$ cat config.mk
export PLATFORM = ihp-sg13g2
export DESIGN_NAME = icc_branch_unit
export DESIGN_NICKNAME = d
export VERILOG_FILES = /design/src/rtl/icc_branch_unit.sv
export SDC_FILE = /design/constraint.sdc
export NUM_CORES = 1
export LEC_CHECK = 0
export BUFFER_PORTS_ARGS = -buffer_cell sg13g2_buf_4
export CAP_MARGIN = 10
export CORE_AREA = 20 20 83 86
export CTS_CLUSTER_SIZE = 4
export DETAILED_ROUTE_END_ITERATION = 8
export DIE_AREA = 0 0 103 106
export HOLD_SLACK_MARGIN = 0.06
export SKIP_LAST_GASP = 1
export SYNTH_ARGS = -nofsm -noshare
export SYNTH_HDL_FRONTEND = slang
export SYNTH_SLANG_ARGS = --single-unit
$ cat constraint.sdc
create_clock -name clk -period 0.8 [get_ports clk]
set_input_delay 0.04 -clock clk [delete_from_list [all_inputs] [get_ports clk]]
set_output_delay 0.04 -clock clk [all_outputs]
set_load 0.01 [all_outputs]
$ cat src/rtl/icc_branch_unit.sv
// icc_branch_unit: SPARC {N,Z,V,C} register and Bicc resolution with delay-slot annul.
// Define ICC_FWD_EN to let a branch see flags_in written in the same cycle.
module icc_branch_unit #(
    parameter logic [3:0] ICC_RESET = 4'b0000
) (
    input  logic       clk,
    input  logic       rst_n,
    input  logic       stall,
    input  logic       icc_we,
    input  logic [3:0] flags_in,
    input  logic       br_valid,
    input  logic [3:0] cond,
    input  logic       a_bit,
    input  logic       slot_done,
    output logic [3:0] icc,
    output logic       cin,
    output logic       taken,
    output logic       annul_slot,
    output logic       dcti_err
);
    typedef enum logic {IDLE, SLOT} state_t;
    state_t     r_state, w_state_nx;
    logic [3:0] r_icc, w_flags;
    logic       r_taken, r_annul, w_taken_nx, w_annul_nx, w_dcti;
    logic       w_n, w_z, w_v, w_c, w_eval;
    logic [7:0] w_tbl;
`ifdef ICC_FWD_EN
    assign w_flags = icc_we ? flags_in : r_icc;
`else
    assign w_flags = r_icc;
`endif
    assign {w_n, w_z, w_v, w_c} = w_flags;
    // cond[3] inverts the base test selected by cond[2:0]
    assign w_tbl  = {w_v, w_n, w_c, w_c | w_z, w_n ^ w_v, w_z | (w_n ^ w_v), w_z, 1'b0};
    assign w_eval = cond[3] ^ w_tbl[cond[2:0]];
    always_comb begin
        w_state_nx = r_state;
        w_taken_nx = r_taken;
        w_annul_nx = r_annul;
        w_dcti     = 1'b0;
        if (!stall) begin
            if (r_state == IDLE && br_valid) begin
                w_state_nx = SLOT;
                w_taken_nx = w_eval;
                w_annul_nx = a_bit & (~w_eval | (cond == 4'b1000));
            end else if (r_state == SLOT) begin
                w_dcti = br_valid;
                if (slot_done) begin
                    w_state_nx = IDLE;
                    w_taken_nx = 1'b0;
                    w_annul_nx = 1'b0;
                end
            end
        end
    end
    always_ff @(posedge clk or negedge rst_n) begin
        if (!rst_n) begin
            r_state <= IDLE;
            r_icc   <= ICC_RESET;
            r_taken <= 1'b0;
            r_annul <= 1'b0;
        end else begin
            r_state <= w_state_nx;
            r_taken <= w_taken_nx;
            r_annul <= w_annul_nx;
            if (icc_we && !stall) r_icc <= flags_in;
        end
    end
    assign icc        = r_icc;
    assign cin        = r_icc[0];
    assign taken      = r_taken;
    assign annul_slot = r_annul;
    assign dcti_err   = w_dcti;
endmodule

* Word level (Yosys, flattened, before mapping)
Cells that the tools add are included.
** Word-level totals
- Register bits after elaboration :: 7
- Output and inout bits :: 8
- Logic and storage cells :: 33
** Operators by class
- Magnitude comparators :: 1
- Equality and inequality tests :: 1
- Multiplexer cells :: 12
- Bitwise gates (word level) :: 9
- Reduce and logical (&&, ||, !) cells :: 6
** Operators with widths (count)
- $mux 1 :: 11
- $eq 4x4->1 const B :: 1
- $lt 3x4->1 const B :: 1
- $reduce_bool 2->1 :: 2
- $bmux 1 s3 :: 1
- $not 1->1 :: 3
- $or 1x1->1 :: 3
- $reduce_and 3->1 :: 1
- $logic_and 1x1->1 :: 2
- $xor 1x1->1 :: 2
- $and 1x1->1 :: 1
- $logic_not 1->1 :: 1

* Logic depth before layout (Yosys ltp)
- Depth after elaboration :: 9
- Gate-level depth with buffers :: 5
- Depth with buffers taken out :: 5

* Worst setup path before layout
No wires, ideal clock.
- Path kind :: register to register
- From :: register r_icc[3] (netlist: icc[3])
- To :: register r_annul (netlist: annul_slot)
- Library setup time :: 0.126 ns
- Arrival time :: 0.757 ns
- Required time :: 0.674 ns
- Slack :: -0.082 ns
- Cell stages (with the launch flop) :: 6
- Buffers on the path :: 0
- Path through :: dfrbpq_1 -> xor2_1 -> a221oi_1 -> a221oi_1 -> xnor2_1 -> a21oi_1
** Between the ends
- Word-level cells in the longest chain between the ends :: 9
** RTL lines
- start: declaration :: line 23 : logic [3:0] r_icc, w_flags;
- start signal: assignment :: line 66 : if (icc_we && !stall) r_icc <= flags_in;
- $xor 1x1->1 :: line 34 : assign w_tbl = {w_v, w_n, w_c, w_c | w_z, w_n ^ w_v, w_z | (w_n ^ w_v), w_z, 1'b0};
- $or 1x1->1 :: line 34
- $bmux 1 s3 * :: line 35 : assign w_eval = cond[3] ^ w_tbl[cond[2:0]];
- $mux 1 (not written as such) * :: line 35
- $xor 1x1->1 * :: line 35
- $not 1->1 * :: line 45 : w_annul_nx = a_bit & (~w_eval | (cond == 4'b1000));
- $or 1x1->1 * :: line 45
- $and 1x1->1 * :: line 45
- $mux 1 * :: line 42 : if (r_state == IDLE && br_valid) begin
- end signal: assignment :: line 65 : r_annul <= w_annul_nx;
- end: declaration :: line 24 : logic r_taken, r_annul, w_taken_nx, w_annul_nx, w_dcti;
Every way passes the cells marked *; elsewhere a longest branch is shown, timed or not. The select of a mux whose other input is x is not followed.
A chain may end at the register's enable or synchronous reset.

* Worst setup path in the final report
- From :: register r_icc[1] (netlist: icc[1])
- To :: register r_taken (netlist: taken)
** Between the ends
- Word-level cells in the longest chain between the ends :: 6
** RTL lines
- $xor 1x1->1 :: line 34
- $or 1x1->1 :: line 34
- $bmux 1 s3 * :: line 35
- $mux 1 (not written as such) * :: line 35
- $xor 1x1->1 * :: line 35
- $mux 1 * :: line 42
- end signal: assignment :: line 64 : r_taken <= w_taken_nx;
- end: declaration :: line 24
Marks and branches as above.

==> key figures <==
Run status
  • Status: complete, but fails checks
  • Violated checks: negative setup slack

Critical path
  • Cell mode on critical path: a221oi_1
  • Worst EP arrival: around 0.94 ns
  • Critical-path top delay cell: dfrbpq_2
  • Cells along the critical path: xor2_1, a221oi_1, a221oi_1, xnor2_1, o21ai_1
  • CP Max Fanout: 4
  • CP max stage delay: 0.20 ns
  • CP required: 0.83 ns
  • Crit. End Element: flop
  • Startpoint Class: flop
  • WS Path Type: reg2reg

CTS
  • Clock sinks: 7
  • Post-CTS Hold Fix Bufs: 0
  • Clock tree buffer depth: 2
  • CTS buffer count: 3
  • Clock Pin Slew Worst Setup and Hold Paths: 0.05 ns
  • Clock Latency Late Sink: 0.15 ns
  • H-Tree Depth: 1
  • CTS resizes: 0
  • Setup bufs post-CTS: 0
  • CTS Root Cell: buf_2
  • CTS tree: done

Routing
  • Via count: 406
  • Routed Metal4 length: around 44 um
  • Final ANT Viol Nets: 0
  • Metal3 Wirelength: about 900 um
  • Vias per inst: 5.34
  • Drt pass-1 iters: 4
  • Routed wire length: 1.75 mm
  • Wirelength per Cell: 23.0 um
  • Starting DRT DRC Count: 20
  • # DRC: 0
  • WL Metal2: 815 um
  • Max layer used: Metal4

Placed design
  • DP HPWL: 1.56 mm
  • GPL Wtd Cong: approximately 0.51
  • Port bufs: 22
  • Pre-CTS setup slack: -0.102 ns

STA
  • Clock Skew: 0.00545 ns
  • Achievable Freq: 1110 MHz
  • RSZ-0062 raised after global routing: yes
  • Final period utilization: 113%
  • Max-fanout violation count: 0
  • Worst hold slack: 0.0829 ns
  • Least-Margin Pin Slew: 0.227 ns
  • Setup Viol. Count Final: 2
  • Min cycle time layout: between 0.9 and 1 ns
  • Fin. Hold Viols: 0
  • Max-slew headroom: 91.0%
  • Setup TNS: -0.202 ns
  • Slew Viols, Final: 0
  • Post-route setup slack: -0.103 ns

Synth
  • Commonest cells post-synth: dfrbpq_1, nor2b_1, o21ai_1
  • Post-synthesis sequential area ratio: between 40% and 50%
  • Synth Register Bits: 7
  • Avg Inst Size Synth: 16.8 um^2
  • Synth Warn #: 1
  • Post-Syn Nets: 59
  • Synth top area cells: dfrbpq_1, mux2_1, nor2b_1
  • Synth Instances: 44
  • Main flop type after synthesis: dfrbpq_1
  • Post-synth top area cell: dfrbpq_1
  • Share of the synthesized area in the top cell type: 46.4%
  • Synthesized area: 738 um^2
  • Most frequent cell after synthesis: dfrbpq_1
  • Synth unique cells: 18

GRT
  • Gr ovfl total: 0
  • Gr usage total: 2.49%
  • Initial antenna violation count: 0
  • Largest net degree at the start of global routing: 8
  • Vias in the first global route: 457
  • First-pass GRT wire length: 2.82 mm

Floorplan
  • DIE WIDTH: 103 um
  • I/O Pins: 23
  • Floorplan Core Area: between 0.003 and 0.004 mm^2
  • Die area: 0.0109 mm^2
  • Num rows: 16
  • Starting Density: 19.6%
  • Tap cells: 0
  • Die span in y: 106 um

Worst hold path
  • Worst Hold Class: in2reg

Layout
  • # nets final: 92
  • Layout area overhead: 54.3%
  • Share of cells above drive strength 1: 38.2%
  • # diodes: 0

Power and ir drop
  • PwrDens: a little under 900 mW/mm^2
  • VDD IR max: about 4000 uV
  • Lkg Pwr: ~170 nW

Job
  • Max-Cap Viols: 0
metrics by stage:
stage | total power, W | cell area [um^2] | util [%] | instances
after global routing | 0.00104 | 1140 | 30.2 | 76
final | 0.000996 | 1140 | 30.2 | 76
after floorplan | 0.000689 | 744 | - | 44
after global placement | 0.000844 | 1110 | 29.3 | 72
after detailed placement | 0.000849 | 1110 | 29.3 | 72
after CTS | 0.00100 | 1140 | 30.2 | 76
where the power goes:
| group | internal (W) | switching, W |
|---|---|---|
| combinational | 0.000166 | 0.000103 |
| sequential | 0.000545 | 0.0000255 |
| clock | 0.0000777 | 0.0000780 |
logic make-up (layout without fill, tap and decap cells):
logic type	count (synthesis)	count (layout)	synth area share, %
AOI/OAI and AO/OA	10	10	14.3
xor gates and xnor gates	4	4	7.86
buffers and inverters	3	35	2.46
DFF	7	7	46.4
muxes	4	4	10.1
and+or+nand+nor	16	16	18.9
critical path, delay by kind of cell (launching register included):
family,cells,cell delay (ns)
xor gates and xnor gates,2,0.25
DFF,1,0.20
AOI/OAI and AO/OA,3,0.35
cell usage in the layout, fill, tap and decap left out:
master / n
buf_4: 22
mux2_1: 3
nor4_1: 1
inv_1: 3
a21o_1: 1
buf_2: 3
nor2b_1: 5
and2_1: 2
buf_1: 7
xor2_1: 2
nand2_1: 2
nor2_1: 2
dfrbpq_2: 3
mux2_2: 1
a21oi_1: 3
o21ai_1: 4
a221oi_1: 2
nand2b_1: 3
xnor2_1: 2
nor3_1: 1
dfrbpq_1: 4
routing by layer:
metal	vias up	track usage (%)
Metal1	221	-
Metal2	171	5.98
Metal3	14	4.21
Metal4	0	0
Metal5	-	0
state kept, by name, summed over array words and instances (netlist names):
signal / count
annul_slot: 1
taken: 1
icc: 4
r_state: 1
final timing paths:
kind                       cells past startpoint  slack [ns]                  end                from
min in group asynchronous                      1        0.10  r_state$_DFFE_PN0N_               rst_n
min reg2reg                                    2        0.33    taken$_DFFE_PN0P_   taken$_DFFE_PN0P_
min                                            2        0.08   icc[2]$_DFFE_PN0P_         flags_in[2]
max reg2reg                                    5       -0.10    taken$_DFFE_PN0P_  icc[1]$_DFFE_PN0P_
max                                            5       -0.10    taken$_DFFE_PN0P_  icc[1]$_DFFE_PN0P_
max in group asynchronous                      1        0.67   icc[0]$_DFFE_PN0P_               rst_n
what timing repair did:
action,in CTS,in global routing
pin swaps,1,0
endpoints found under the hold margin,0,0
setup endpoints to repair,2,2
final cells by class:
type | instances | area [um^2]
fill | 258 | 2630
inverter | 2 | 10.9
multi-input combinational | 34 | 377
clock buffer | 3 | 27.2
timing repair buffer | 29 | 370
sequential | 7 | 348
clock inverter | 1 | 5.44
Power figures use the tool's default switching activity.
